### src/rtl/uart_rx_capture.sv
// 8N1 UART receiver: two-flop synchroniser, mid-bit sampling FSM and a byte FIFO
// with sticky framing-error flag and saturating overflow counter.
module uart_rx_capture #(
  parameter int BAUD_DIV   = 217,
  parameter int FIFO_DEPTH = 16
) (
  input  logic                          clk,
  input  logic                          rst_n,
  input  logic                          rxd,
  output logic                          rx_valid,
  input  logic                          rx_ready,
  output logic [7:0]                    rx_data,
  output logic [$clog2(FIFO_DEPTH):0]   rx_level,
  output logic                          frame_err,
  output logic [7:0]                    ovf_cnt,
  input  logic                          err_clr
);
  localparam int          AW          = $clog2(FIFO_DEPTH);
  localparam logic [15:0] LP_HALF_END = 16'(BAUD_DIV / 2 - 1);
  localparam logic [15:0] LP_BIT_END  = 16'(BAUD_DIV - 1);
  localparam logic [AW:0] LP_FULL     = (AW + 1)'(FIFO_DEPTH);

  typedef enum logic [1:0] {S_IDLE, S_START, S_DATA, S_STOP} state_t;

  logic          r_sync1, r_sync2, r_rxd_prev;
  state_t        r_state, w_state_nxt;
  logic [15:0]   r_baud_cnt;
  logic [2:0]    r_bit_idx;
  logic [7:0]    r_shift;
  logic [7:0]    r_mem [FIFO_DEPTH];
  logic [AW-1:0] r_wr_ptr, r_rd_ptr;
  logic [AW:0]   r_level;
  logic          r_frame_err;
  logic [7:0]    r_ovf_cnt;

  logic w_rxd_s, w_fall, w_half_hit, w_bit_hit;
  logic w_cnt_clr, w_sample, w_push, w_ferr_set;
  logic w_pop, w_full, w_accept, w_drop;

  // Synchroniser; the third flop only remembers the previous synced level for edge detection
  always_ff @(posedge clk or negedge rst_n) begin
    if (!rst_n) begin
      r_sync1    <= 1'b1;
      r_sync2    <= 1'b1;
      r_rxd_prev <= 1'b1;
    end else begin
      r_sync1    <= rxd;
      r_sync2    <= r_sync1;
      r_rxd_prev <= r_sync2;
    end
  end

  assign w_rxd_s    = r_sync2;
  assign w_fall     = r_rxd_prev & ~w_rxd_s;
  assign w_half_hit = (r_baud_cnt == LP_HALF_END);
  assign w_bit_hit  = (r_baud_cnt == LP_BIT_END);

  always_ff @(posedge clk or negedge rst_n) begin
    if (!rst_n) r_state <= S_IDLE;
    else        r_state <= w_state_nxt;
  end

  always_comb begin
    w_state_nxt = r_state;
    case (r_state)
      S_IDLE:  if (w_fall) w_state_nxt = S_START;
      S_START: if (w_half_hit) w_state_nxt = w_rxd_s ? S_IDLE : S_DATA;
      S_DATA:  if (w_bit_hit && (r_bit_idx == 3'd7)) w_state_nxt = S_STOP;
      S_STOP:  if (w_bit_hit) w_state_nxt = S_IDLE;
      default: w_state_nxt = S_IDLE;
    endcase
  end

  always_comb begin
    w_cnt_clr  = 1'b0;
    w_sample   = 1'b0;
    w_push     = 1'b0;
    w_ferr_set = 1'b0;
    case (r_state)
      S_IDLE:  w_cnt_clr = w_fall;
      S_START: w_cnt_clr = w_half_hit;
      S_DATA: begin
        w_cnt_clr = w_bit_hit;
        w_sample  = w_bit_hit;
      end
      S_STOP: begin
        w_cnt_clr  = w_bit_hit;
        w_push     = w_bit_hit & w_rxd_s;
        w_ferr_set = w_bit_hit & ~w_rxd_s;
      end
      default: ;
    endcase
  end

  always_ff @(posedge clk or negedge rst_n) begin
    if (!rst_n) begin
      r_baud_cnt <= '0;
      r_bit_idx  <= '0;
    end else begin
      if (w_cnt_clr)              r_baud_cnt <= '0;
      else if (r_state != S_IDLE) r_baud_cnt <= r_baud_cnt + 16'd1;
      if (r_state == S_START)     r_bit_idx  <= '0;
      else if (w_sample)          r_bit_idx  <= r_bit_idx + 3'd1;
    end
  end

  always_ff @(posedge clk) begin
    if (w_sample) r_shift[r_bit_idx] <= w_rxd_s;
  end

  // A full FIFO still accepts a byte when the head leaves on the same edge
  assign w_full   = (r_level == LP_FULL);
  assign w_pop    = rx_valid & rx_ready;
  assign w_accept = w_push & (~w_full | w_pop);
  assign w_drop   = w_push & w_full & ~w_pop;

  always_ff @(posedge clk) begin
    if (w_accept) r_mem[r_wr_ptr] <= r_shift;
  end

  always_ff @(posedge clk or negedge rst_n) begin
    if (!rst_n) begin
      r_wr_ptr <= '0;
      r_rd_ptr <= '0;
      r_level  <= '0;
    end else begin
      if (w_accept) r_wr_ptr <= r_wr_ptr + AW'(1);
      if (w_pop)    r_rd_ptr <= r_rd_ptr + AW'(1);
      case ({w_accept, w_pop})
        2'b10:   r_level <= r_level + (AW + 1)'(1);
        2'b01:   r_level <= r_level - (AW + 1)'(1);
        default: ;
      endcase
    end
  end

  // Error events take priority over a coincident clear
  always_ff @(posedge clk or negedge rst_n) begin
    if (!rst_n) begin
      r_frame_err <= 1'b0;
      r_ovf_cnt   <= '0;
    end else begin
      if (w_ferr_set)   r_frame_err <= 1'b1;
      else if (err_clr) r_frame_err <= 1'b0;
      if (w_drop) begin
        if (err_clr)                 r_ovf_cnt <= 8'd1;
        else if (r_ovf_cnt != 8'hFF) r_ovf_cnt <= r_ovf_cnt + 8'd1;
      end else if (err_clr) begin
        r_ovf_cnt <= '0;
      end
    end
  end

  assign rx_valid  = (r_level != '0);
  assign rx_data   = rx_valid ? r_mem[r_rd_ptr] : 8'h00;
  assign rx_level  = r_level;
  assign frame_err = r_frame_err;
  assign ovf_cnt   = r_ovf_cnt;

endmodule

### config.mk
export PLATFORM = ihp-sg13g2
export DESIGN_NAME = uart_rx_capture
export DESIGN_NICKNAME = d
export VERILOG_FILES = /design/src/rtl/uart_rx_capture.sv
export SDC_FILE = /design/constraint.sdc
export NUM_CORES = 1
export LEC_CHECK = 0
export ABC_AREA = 1
export ABC_CLOCK_PERIOD_IN_PS = 1270
export BUFFER_PORTS_ARGS = -buffer_cell sg13g2_buf_2
export CORE_MARGIN = 18
export CORE_UTILIZATION = 45
export DETAILED_ROUTE_END_ITERATION = 6
export GPL_ROUTABILITY_DRIVEN = 0
export PLACE_DENSITY_LB_ADDON = 0.1
export SLEW_MARGIN = 10
export SYNTH_ARGS = -nofsm -noshare
export SYNTH_HDL_FRONTEND = slang
export SYNTH_SLANG_ARGS = --single-unit
### constraint.sdc
create_clock -name clk -period 1.27 [get_ports clk]
set_input_delay 0.254 -clock clk [delete_from_list [all_inputs] [get_ports clk]]
set_output_delay 0.254 -clock clk [all_outputs]
set_load 0.05 [all_outputs]
# Word-level counts from Yosys, hierarchy flattened
# Memories as Yosys holds them, arrays and structs flattened.
# Cells that the tools add are included.
[word_totals]
ff_bits = 54
latchBits = 0
mem_bits_rw = 128
rom_bits = 0
input_bits = 5
out_inout_bits = 23
word_cells = 88
memories = 1
[mem_list]
columns = ["memory", "depth", "word_bits", "rd", "rd_clocked_by_memory_dff", "wr", "line_no", "rtl"]
rows = [
  ["r_mem", 16, 8, 1, 0, 1, "30", "logic [7:0] r_mem [FIFO_DEPTH];"],
]
[classes]
n_addsub = 7
mul = 0
n_div = 0
n_lt_le_gt_ge = 2
n_eq_ne = 14
shifts = 0
muxes = 27
bitwise = 11
reduce_logical = 14
[op_table]
columns = ["cell", "count"]
rows = [
  ["8-bit two-way mux", 5],
  ["16-bit two-way mux", 2],
  ["16-bit by 1-bit adder with 16-bit output, second input constant", 1],
  ["16-bit by 7-bit equality test with 1-bit output, second input constant", 1],
  ["16-bit by 8-bit equality test with 1-bit output, second input constant", 1],
  ["2-bit nonzero test", 7],
  ["2-bit two-way mux", 5],
  ["5-bit case mux with 2 select lines", 1],
  ["4-bit by 1-bit adder with 4-bit output, second input constant", 2],
  ["8-bit by 1-bit adder with 8-bit output, second input constant", 1],
  ["8-bit bitwise mux", 1],
  ["1-bit two-way mux", 8],
  ["2-bit != test, second input constant", 4],
  ["8-bit != test, second input constant", 1],
  ["2-bit case mux with 4 select lines", 1],
  ["1-bit AND", 7],
  ["2-bit equality test, second input constant", 3],
  ["3-bit two-way mux", 2],
  ["5-bit by 1-bit adder with 5-bit output, second input constant", 1],
  ["5-bit equality test, second input constant", 1],
  ["5-bit nonzero test", 1],
  ["5-bit by 1-bit subtractor with 5-bit output, second input constant", 1],
  ["2-bit by 1-bit equality test with 1-bit output, second input constant", 2],
  ["3-bit by 4-bit less-than comparator with 1-bit output, second input constant", 1],
  ["other kinds (12)", 15],
]

# Depth between registers and ports, before layout
# Gate-level depths: netlist of run 1.
[logic_depth]
ltp_word = 7
depth_mapped = 14
ltp_nobuf = 14

# Least setup slack after synthesis of run 1
# Ideal clock, no wire load.
[synth_path]
kind = "reg-to-reg"
start = "register r_ovf_cnt[1], in the netlist ovf_cnt[1]"
end = "register r_ovf_cnt[5], in the netlist ovf_cnt[5]"
setup_ps = 131
t_arrival_ps = 1293
t_required_ps = 1139
slack_ps = -153
path_stages_with_launch = 10
n_path_buf = 0
synth_period_minus_slack_ps = 1423
cell_sequence = "dfrbpq_1 -> nand3_1 -> nor2_1 -> nand2_1 -> nor2b_1 -> nand2_1 -> o21ai_1 -> nand2_2 -> and2_1 -> nor3_1"
[synth_between]
elab_chain_len = 4
word_cells_on_any_way = 7
cone_classes = "add/sub (1); eq/ne (1); mux (3); reduce/logical (2)"
[synth_lines]
columns = ["item", "line_no", "rtl"]
rows = [
  ["start, declared", "34", "logic [7:0] r_ovf_cnt;"],
  ["start signal, assigned", "147", "else if (r_ovf_cnt != 8'hFF) r_ovf_cnt <= r_ovf_cnt + 8'd1;"],
  ["8-bit by 1-bit adder with 8-bit output", "147", ""],
  ["8-bit two-way mux", "147", ""],
  ["8-bit two-way mux", "146", "if (err_clr) r_ovf_cnt <= 8'd1;"],
  ["8-bit two-way mux", "145", "if (w_drop) begin"],
]
# Parallel ways exist; a longest one is shown, timed or not. The select of a mux whose other input is x is not followed.
# A chain may end at the register's enable or synchronous reset.

# Final worst setup path of run 1
[layout_path]
start = "register r_rd_ptr[0]"
end = "output rx_data[2]"
[layout_between]
elab_chain_len = 2
[layout_lines]
columns = ["item", "line_no", "rtl"]
rows = [
  ["start, declared", "31", "logic [AW-1:0] r_wr_ptr, r_rd_ptr;"],
  ["start signal, assigned", "128", "if (w_pop) r_rd_ptr <= r_rd_ptr + AW'(1);"],
  ["memory 16 x 8 bit", "-", ""],
  ["8-bit two-way mux", "155", "assign rx_data = rx_valid ? r_mem[r_rd_ptr] : 8'h00;"],
  ["end, declared", "12", "output logic [7:0] rx_data,"],
]
# Every way passes these cells.

==> results of run 1 <==
placed cells by master, fill, tap and decap left out, types with 2 or more instances in the layout:
cell type / count
nor2_2: 22
nor3_2: 24
nor3_1: 6
nand4_1: 3
buf_1: 102
o21ai_1: 146
nand3_1: 116
nor2_1: 39
dfrbpq_1: 168
nor2b_2: 2
nor2b_1: 6
and2_1: 2
buf_4: 22
buf_16: 19
inv_4: 4
xnor2_1: 9
dfrbpq_2: 14
a221oi_1: 2
buf_2: 56
a21oi_2: 12
nand2_1: 130
a22oi_1: 15
buf_8: 109
inv_2: 11
tiehi: 136
nand2_2: 51
nand2b_1: 65
a21oi_1: 32
inv_1: 53
area by class of cell:
| cell class | count | share of cell area |
|---|---|---|
| Clock buffer | 52 | 0.0701 |
| Clock inverter | 10 | 0.00250 |
| Inverter | 58 | 0.0164 |
| Multi-Input combinational cell | 686 | 0.294 |
| Sequential cell | 182 | 0.411 |
| Tie cell | 136 | 0.0454 |
| Timing Repair Buffer | 257 | 0.160 |
routing by layer:
layer | part of all wire | track usage | routed length (um) | up-vias
Metal3 | 0.46 | 0.145 | 14900 | 110
Metal4 | 0.023 | 0.00129 | 747 | 0
Metal2 | 0.51 | 0.196 | 16600 | 3340
Metal1 | - | - | - | 4083
Metal5 | 0 | 0 | 0 | -
cell families (layout without fill, tap and decap cells):
logic type,count (synthesis),in the layout
simple gates,468,468
compound gates,208,208
buf+inv,123,377
xor+xnor,10,10
flops,182,182
other cells,1,136
state kept, by name (all words and copies together), names as in the netlist:
register	count
ovf_cnt	8
r_state	2
frame_err	1
r_rxd_prev	1
r_sync1	1
r_rd_ptr	4
r_shift	8
r_bit_idx	3
r_sync2	1
r_mem	128
rx_level	5
r_baud_cnt	16
r_wr_ptr	4
worst max path at each step:
stage	endpoint	cells after the start
6_report	rx_data[2]	9
5_1_grt	rx_data[0]	8
4_1_cts	rx_data[4]	9
3_5_place_dp	r_mem[3][4]	11
3_3_place_gp	r_mem[8][0]	11
2_1_floorplan	r_mem[0][0]	11
through the flow:
stage | total power [uW] | utilization
after CTS | 18500 | 0.603
after floorplan | 10700 | -
after global routing | 19300 | 0.620
final | 18500 | 0.620
after global placement | 12400 | 0.537
after detailed placement | 12400 | 0.537
synthesized netlist by cell type:
library cell,n
o21ai_1,146
nand3b_1,1
tiehi,1
a22oi_1,15
a221oi_1,2
buf_8,1
nand3_1,116
inv_1,51
and3_1,1
nor2_2,8
inv_2,5
nor2_1,53
xnor2_1,9
nand2_1,161
nor2b_1,7
buf_16,7
buf_4,24
buf_2,1
a21oi_1,43
xor2_1,1
nor3_1,26
a21oi_2,1
inv_4,2
nand2b_1,65
and2_1,2
nor3_2,4
nand2_2,20
buf_1,32
dfrbpq_1,182
a21o_1,1
nor2b_2,1
nand4_1,3
worst max-delay path: stages, from the launching register on:
cell	delay [ns]
dfrbpq_2	0.21
inv_4	0.04
buf_8	0.08
buf_8	0.08
nand2b_1	0.04
nand3_1	0.13
nand3_1	0.10
nand3_1	0.14
a21oi_2	0.13
buf_8	0.11
power by group:
group / switching [uW] / internal (uW) / total, uW
clock network: 1870 / 3790 / 5660
logic: 2580 / 2030 / 4610
registers: 130 / 8150 / 8280
total: 4580 / 14000 / 18500
repair_timing:
item                                    in CTS  in global routing
resized for setup                           99                 85
endpoints found under the hold margin        1                  0
endpoints found under the setup margin     166                180
pin swaps                                   35                 27
hold buffers                                 1                  0
setup buffers                               18                 11
cloned                                       0                  0
==> run_results.csv, run 1 <==
group,metric,value,unit
run_status,status,"complete, but fails checks",
run_status,violations,"fanout limit, setup timing",
job,drv_cap,0,
clock_network,cts_max_level,5,
synthesis,synth.area.mux_share,0,
critical_path,r2r_slack,-0.17,ns
layout,n_fill_cell,1836,
critical_path,reg2reg_from,"r_baud_cnt[14]",
drt,wl,32.2,mm
synthesis,synth_comb_area_leader,"simple AND/OR/NAND/NOR gates",
sta,rsz0062_at_grt,"yes",
drt,vias_per_cell,5.45,
critical_path,critical_path_arrival,1.43,ns
floorplanning,die_x,226,um
hold_path,min_path_cells,2,
clock_network,cts_buffer_depth,3,
floorplanning,start_util,0.462,
drt,antenna_left,0,
hold_path,hp-start,"err_clr",
synthesis,ys_warn_count,1,
layout,seq_area,0.00894,mm^2
sta,fin_skew,0.00507,ns
clock_network,cts_buffers,49,
power_and_ir_drop,ir_drop,35500,uV
grt,grt_max_degree,17,
floorplanning,num_rows,49,
floorplanning,core_area,0.0351,mm^2
critical_path,reg2reg_depth,11,
clock_network,cts_tree,"done",
hold_path,min_to,"ovf_cnt[7]",
layout,area_delta_synth_final,34.1,%
sta,slew_viol_final,0,
critical_path,cp_max_fo,8,
sta,fin_crit_sh,1.32,
synthesis,netlist_area,0.0162,mm^2
floorplanning,ios,28,
critical_path,cp-startpoint,"r_rd_ptr[0]",
synthesis,synth_top_area_share,0.550,
sta,hold_viol,0,
drt,drc,0,
critical_path,cp_data_required_time,1.02,ns
critical_path,crit_type,"flop to output port",
sta,whs,0.0390,ns
layout,antennaDiodeCount,0,
floorplanning,dieArea,0.0510,mm^2
synthesis,synthSimpleGateAreaFrac,0.244,
layout,finalInstanceArea,0.0218,mm^2
grt,grt_pass1_vias,7850,
drt,vias,7533,
sta,drv_fanout,1,
synthesis,synth_cells,992,
drt,drt-initial-drc-count,328,
place,hpwl,24.0,mm
synthesis,synthTopCellsByArea,"dfrbpq_1, o21ai_1, nand2_1, nand3_1, nand2b_1",
sta,max_freq,595,MHz
drt,wl_per_cell,23.3,um
critical_path,critPathCaptureType,"output port",
synthesis,syn_area_per_cell,16.4,um^2
layout,nNetsFinal,1375,
sta,setup_tns,-19.97,ns
synthesis,synth_compound_area_frac,0.119,
grt,antenna_found_initial,0,
sta,min_period,1.68,ns
clock_network,clockRootBuffer,"buf_8",
grt,grt_pass1_wl,49.7,mm
grt,grt_usage,0.0842,
hold_path,hold_path.class,"input pin to flop",
floorplanning,n_tap_cell,0,
critical_path,start_kind,"flop",
sta,setup-violations-final,167,
power_and_ir_drop,powerDensity,852,mW/mm^2
layout,multi_input_area,0.00640,mm^2
clock_network,clkSinkCount,182,
place,numPlacedInstances,1296,
sta,fin_ws,-0.411,ns
layout,final_cells,1381,
layout,drive_gt1_frac,0.251,
place,port_buffers,27,
grt,grt_overflow_total,0,
floorplanning,fp.dieH,226,um
synthesis,ys_types,32,
synthesis,synth_xor_area_frac,0.00895,
clock_network,clk_latency,0.38,ns
place,dp_slack,-0.130,ns
synthesis,ys_ff_latch,182,
sta,slew_headroom,0.889,
place,post_dp_cell_area,0.0188,mm^2
critical_path,r2r_end,"r_mem[10][6]",
synthesis,yosysTopAreaCell,"dfrbpq_1",
synthesis,ys_seq_area_frac,0.550,
drt,first_pass_iters,4,
power_and_ir_drop,power.leakage,0.982,uW
sta,worst_slew_pin_slew,0.278,ns
clock_network,clk_pin_slew,0.03,ns
No activity file was read; power rests on OpenSTA's default activity.
==> inputs of run 2 (changes only) <==
- PLACE_DENSITY_LB_ADDON: 0.1 -> 0.2
==> run 2 against run 1 <==
Clock power hardly changed. Count of clock-buffer cells in the layout stayed put. Critical path type unchanged. Routed wire length shrank 0.83%. Sequential share of layout area down 0.23 points. Largest cell class unchanged. First-iteration DRC count up 15%. Clock skew is 0.0019 ns higher. The flow still finishes with violations (fanout limit, setup timing). Fmax is 0.76% lower. Register-to-register slack barely moved. Total power increased by 1.3%.
==> run_results.csv, run 2 (synthesized netlist as in run 1, its figures left out) <==
group,metric,value,unit
sta,max_freq,590,MHz
layout,antennaDiodeCount,0,
layout,drive_gt1_frac,0.255,
drt,antenna_left,0,
layout,largest_register_ffs,128,
job,drv_cap,0,
drt,wl_metal3,13.5,mm
sta,slew_headroom,0.892,
sta,fin_skew,0.00696,ns
run_status,violations,"fanout limit, setup timing",
grt,grt_usage,0.0830,
grt,antenna_found_initial,0,
drt,route.metal4.wl,931,um
floorplanning,dieArea,0.0510,mm^2
drt,drt-initial-drc-count,378,
critical_path,critPathCaptureType,"output port",
floorplanning,n_tap_cell,0,
layout,regMostFlops,"r_mem",
power_and_ir_drop,power.leakage,0.995,uW
place,hpwl,23.2,mm
floorplanning,die_x,226,um
critical_path,worstPathCellList,"inv_4 > nor2_2 > buf_8 > buf_1 > a22oi_1 > nand3_1 > nand3_1 > a21oi_2 > buf_8",
sta,fin_ws,-0.424,ns
hold_path,hold_path.class,"input pin to flop",
layout,fin_util,0.624,
grt,grt_pass1_wl,49.4,mm
layout,seq_area,0.00895,mm^2
power_and_ir_drop,ir_drop,18800,uV
critical_path,cp_max_fo,8,
sta,slew_viol_final,0,
power_and_ir_drop,powerDensity,858,mW/mm^2
clock_network,cts_tree,"done",
layout,n_fill_cell,1734,
floorplanning,num_rows,49,
place,port_buffers,27,
clock_network,clockRootBuffer,"buf_8",
drt,drc,0,
drt,wl,31.9,mm
sta,fin_crit_sh,1.33,
floorplanning,start_util,0.462,
drt,first_pass_iters,5,
drt,vias,7689,
critical_path,path_delay_family,"buffers and inverters",
clock_network,clkSinkCount,182,
grt,grt_overflow_total,0,
critical_path,critPathBufInv,4,
run_status,status,"complete, but fails checks",
floorplanning,ios,28,
layout,area_delta_synth_final,35.0,%
layout,multi_input_area,0.00644,mm^2
sta,hold_viol,0,
drt,drt-metal2-wl,17.5,mm
sta,min_period,1.69,ns
layout,layout_commonest_cell,"dfrbpq_1",
layout,reg.largest.list,"r_mem: 128 flops, r_baud_cnt: 16 flops",
layout,layout_common_cells,"dfrbpq_1, o21ai_1, tiehi, nand2_1, nand3_1",
critical_path,cp_data_required_time,1.02,ns
floorplanning,core_area,0.0351,mm^2
sta,rsz0062_at_grt,"yes",
drt,vias_per_cell,5.56,
grt,grt_max_degree,17,
layout,nNetsFinal,1377,
sta,drv_fanout,1,
grt,grt_pass1_vias,7652,
clock_network,clk_latency,0.38,ns
critical_path,max_stage_delay,0.20,ns
sta,setup_tns,-17.64,ns
drt,wl_per_cell,23.1,um
clock_network,clk_pin_slew,0.03,ns
critical_path,slowest_stage,"dfrbpq_2",
critical_path,r2r_slack,-0.18,ns
sta,worst_slew_pin_slew,0.271,ns
clock_network,cts_buffers,49,
clock_network,cts_buffer_depth,3,
clock_network,cts_max_level,5,
critical_path,critical_path_arrival,1.44,ns
sta,setup-violations-final,156,
critical_path,crit_type,"flop to output port",
critical_path,start_kind,"flop",
floorplanning,fp.dieH,226,um
==> run 2: area by class of cell <==
cell class,count,share of cell area
clock inverter,10,0.00249
clock buffer,52,0.0697
tie,136,0.0451
inverter,58,0.0170
multi-input combinational,686,0.294
sequential,182,0.409
timing repair buffer,259,0.163
==> run 2: report_power, final <==
part,internal [uW],switching (uW)
clock,3790,1840
sequential,8150,151
combinational,2180,2680
==> run 2: through the flow <==
| step | total power, uW | hold WS, ns | cells | setup slack, ns | cell area, um^2 |
|---|---|---|---|---|---|
| finish | 18800 | 0.0437 | 1383 | -0.424 | 21900 |
| global route | 19500 | 0.0132 | 1383 | -0.527 | 21900 |
| CTS | 18600 | 0.00345 | 1375 | -0.429 | 21300 |
| detailed placement | 12300 | 0.187 | 1288 | -0.206 | 18700 |
| global placement | 12300 | 0.188 | 1288 | -0.162 | 18700 |
| floorplan | 10700 | 0.184 | 1127 | -0.0759 | 17400 |
==> run 2: what timing repair did <==
item                                   CTS  global route
setup endpoints to repair              164           180
setup buffers                           32            13
pin swaps                               36            36
resized for setup                      129            85
endpoints found under the hold margin    1             0
hold buffers                             1             0
==> run 2: metal layers <==
| metal | global-route usage | part of all wire |
|---|---|---|
| Metal5 | 0 | 0 |
| Metal4 | 0.000257 | 0.029 |
| Metal2 | 0.212 | 0.55 |
| Metal3 | 0.129 | 0.42 |
==> run 2: final timing paths <==
kind                       cells after the start              to           from
min reg2reg                                    0         r_sync2        r_sync1
max                                            9      rx_data[4]    r_rd_ptr[1]
max reg2reg                                   11     r_mem[9][0]  r_baud_cnt[0]
min                                            2      ovf_cnt[7]        err_clr
min in group asynchronous                      1  r_baud_cnt[13]          rst_n
max in group asynchronous                      3     r_wr_ptr[1]          rst_n
==> inputs of run 3 (changes only) <==
- REMOVE_ABC_BUFFERS: not set -> 1
==> run 3 against run 2 <==
The flow still finishes with violations (fanout limit, setup timing). Core utilization decreased by 0.25 points. Count of clock-buffer cells in the layout decreased by 3. Cell count increased by 0.14%. Via count decreased by 0.66%. Critical endpoint unchanged. Fmax increased by 0.46%. Sequential power decreased by 0.6%.
==> run_results.csv, run 3 (synthesized netlist as in run 1, its figures left out) <==
group,metric,value,unit
sta,drv_fanout,1,
layout,nNetsFinal,1382,
power_and_ir_drop,power.leakage,0.989,uW
drt,first_pass_iters,4,
floorplanning,die_x,226,um
critical_path,slowest_stage,"dfrbpq_2",
drt,drt-initial-drc-count,320,
critical_path,crit_type,"flop to output port",
sta,worst_slew_pin_slew,0.369,ns
critical_path,critPathMostFrequentCell,"nand3_1",
clock_network,cts_buffers,49,
floorplanning,core_area,0.0351,mm^2
grt,grt_pass1_vias,7665,
floorplanning,start_util,0.462,
critical_path,critical_path_arrival,1.43,ns
place,port_buffers,27,
critical_path,cp_data_required_time,1.02,ns
clock_network,cts_buffer_depth,3,
sta,setup-violations-final,157,
critical_path,worstPathCellList,"buf_4 > buf_8 > nand2b_1 > nand3_1 > nand3_1 > nand3_1 > a21oi_2 > buf_8",
layout,layout_common_cells,"dfrbpq_1, o21ai_1, tiehi, nand2_1, nand3_1",
critical_path,start_kind,"flop",
clock_network,clk_pin_slew,0.03,ns
layout,largest_register_ffs,128,
layout,area_delta_synth_final,34.5,%
sta,min_period,1.69,ns
drt,antenna_left,0,
layout,antennaDiodeCount,0,
power_and_ir_drop,p_int,13900,uW
place,numPlacedInstances,1291,
grt,antenna_found_initial,0,
place,hpwl,22.7,mm
sta,whs,0.0510,ns
power_and_ir_drop,switching_power,4640,uW
clock_network,clk_latency,0.37,ns
run_status,violations,"fanout limit, setup timing",
job,drv_cap,0,
sta,max_freq,593,MHz
layout,reg.largest.list,"r_mem: 128 flops, r_baud_cnt: 16 flops",
sta,fin_crit_sh,1.33,
run_status,status,"complete, but fails checks",
drt,drc,0,
power_and_ir_drop,combinationalPowerShare,0.255,
layout,drive_gt1_frac,0.253,
sta,slew_headroom,0.853,
drt,vias,7638,
grt,grt_usage,0.0818,
clock_network,clkSinkCount,182,
layout,layout_commonest_cell,"dfrbpq_1",
layout,regMostFlops,"r_mem",
grt,grt_overflow_total,0,
floorplanning,dieArea,0.0510,mm^2
clock_network,cts_tree,"done",
grt,grt_max_degree,17,
floorplanning,num_rows,49,
grt,grt_pass1_wl,49.3,mm
power_and_ir_drop,ir_drop,11800,uV
layout,finalInstanceArea,0.0218,mm^2
critical_path,cp_max_fo,8,
critical_path,critPathCaptureType,"output port",
floorplanning,n_tap_cell,0,
sta,fin_ws,-0.416,ns
sta,hold_viol,0,
floorplanning,fp.dieH,226,um
drt,wl,31.6,mm
sta,fin_skew,0.00658,ns
power_and_ir_drop,switching_share,0.250,
clock_network,cts_max_level,5,
sta,slew_viol_final,0,
layout,final_cells,1385,
layout,fin_util,0.621,
sta,rsz0062_at_grt,"yes",
power_and_ir_drop,powerDensity,851,mW/mm^2
sta,setup_tns,-28.57,ns
power_and_ir_drop,p_clk_frac,0.301,
floorplanning,ios,28,
layout,n_fill_cell,1781,
clock_network,clockRootBuffer,"buf_8",
drt,wl_per_cell,22.8,um
hold_path,hold_path.class,"input pin to flop",
place,post_dp_cell_area,0.0186,mm^2
drt,vias_per_cell,5.51,
critical_path,max_stage_delay,0.22,ns
power_and_ir_drop,pwr-share-seq,0.444,
[run 3: per-layer routing]
metal / wire length (um) / GRT usage / part of all wire / up-vias
Metal3: 13600 / 0.132 / 0.43 / 138
Metal5: 28 / 0 / 0.00089 / -
Metal4: 812 / 0.000943 / 0.026 / 2
Metal1: - / - / - / 4101
Metal2: 17200 / 0.202 / 0.54 / 3397
[run 3: layout make-up]
type,count,area (um^2),area share
tie cells,136,987,0.0452
inverters,58,381,0.0175
multi-input cells,686,6470,0.297
clock inverters,10,54.4,0.00250
flip-flops and latches,182,8930,0.409
clock buffers,49,1500,0.0689
repair buffers,264,3490,0.160
[run 3: what timing repair did]
action / CTS / global route
resized for setup: 127 / 103
setup buffers: 33 / 22
endpoints found under the setup margin: 162 / 184
endpoints found under the hold margin: 1 / 0
hold buffers: 1 / 0
pin swaps: 42 / 52
[run 3: critical path: cells and delay by family (launching register included)]
| kind | cells | cell delay, ns |
|---|---|---|
| AND/OR/NAND/NOR | 4 | 0.40 |
| buffers and inverters | 3 | 0.32 |
| flip-flops | 1 | 0.22 |
| AO/OA/AOI/OAI | 1 | 0.12 |
[run 3: power groups by stage]
stage / Clock (uW) / Sequential [uW] / Combinational, uW
after detailed placement: 0 / 8290 / 3910
after CTS: 5630 / 8230 / 4540
after floorplan: 0 / 8540 / 1910
after global routing: 5900 / 8270 / 5140
final: 5590 / 8250 / 4740
after global placement: 0 / 8280 / 3890
[run 3: worst paths after layout]
path	end	cells past startpoint	from	slack, ns
max	rx_data[4]	8	r_rd_ptr[0]	-0.42
min	ovf_cnt[7]	2	err_clr	0.05
max reg2reg	r_mem[15][2]	13	r_baud_cnt[11]	-0.29
min reg2reg	r_sync2	0	r_sync1	0.19
max in group asynchronous	r_baud_cnt[5]	3	rst_n	0.74
min in group asynchronous	ovf_cnt[5]	1	rst_n	0.13
[run 3: through the flow]
step,setup WS [ns],total power (uW)
after CTS,-0.438,18400
final,-0.416,18600
after global placement,-0.195,12200
after global routing,-0.526,19300
after detailed placement,-0.231,12200
after floorplan,-0.847,10500
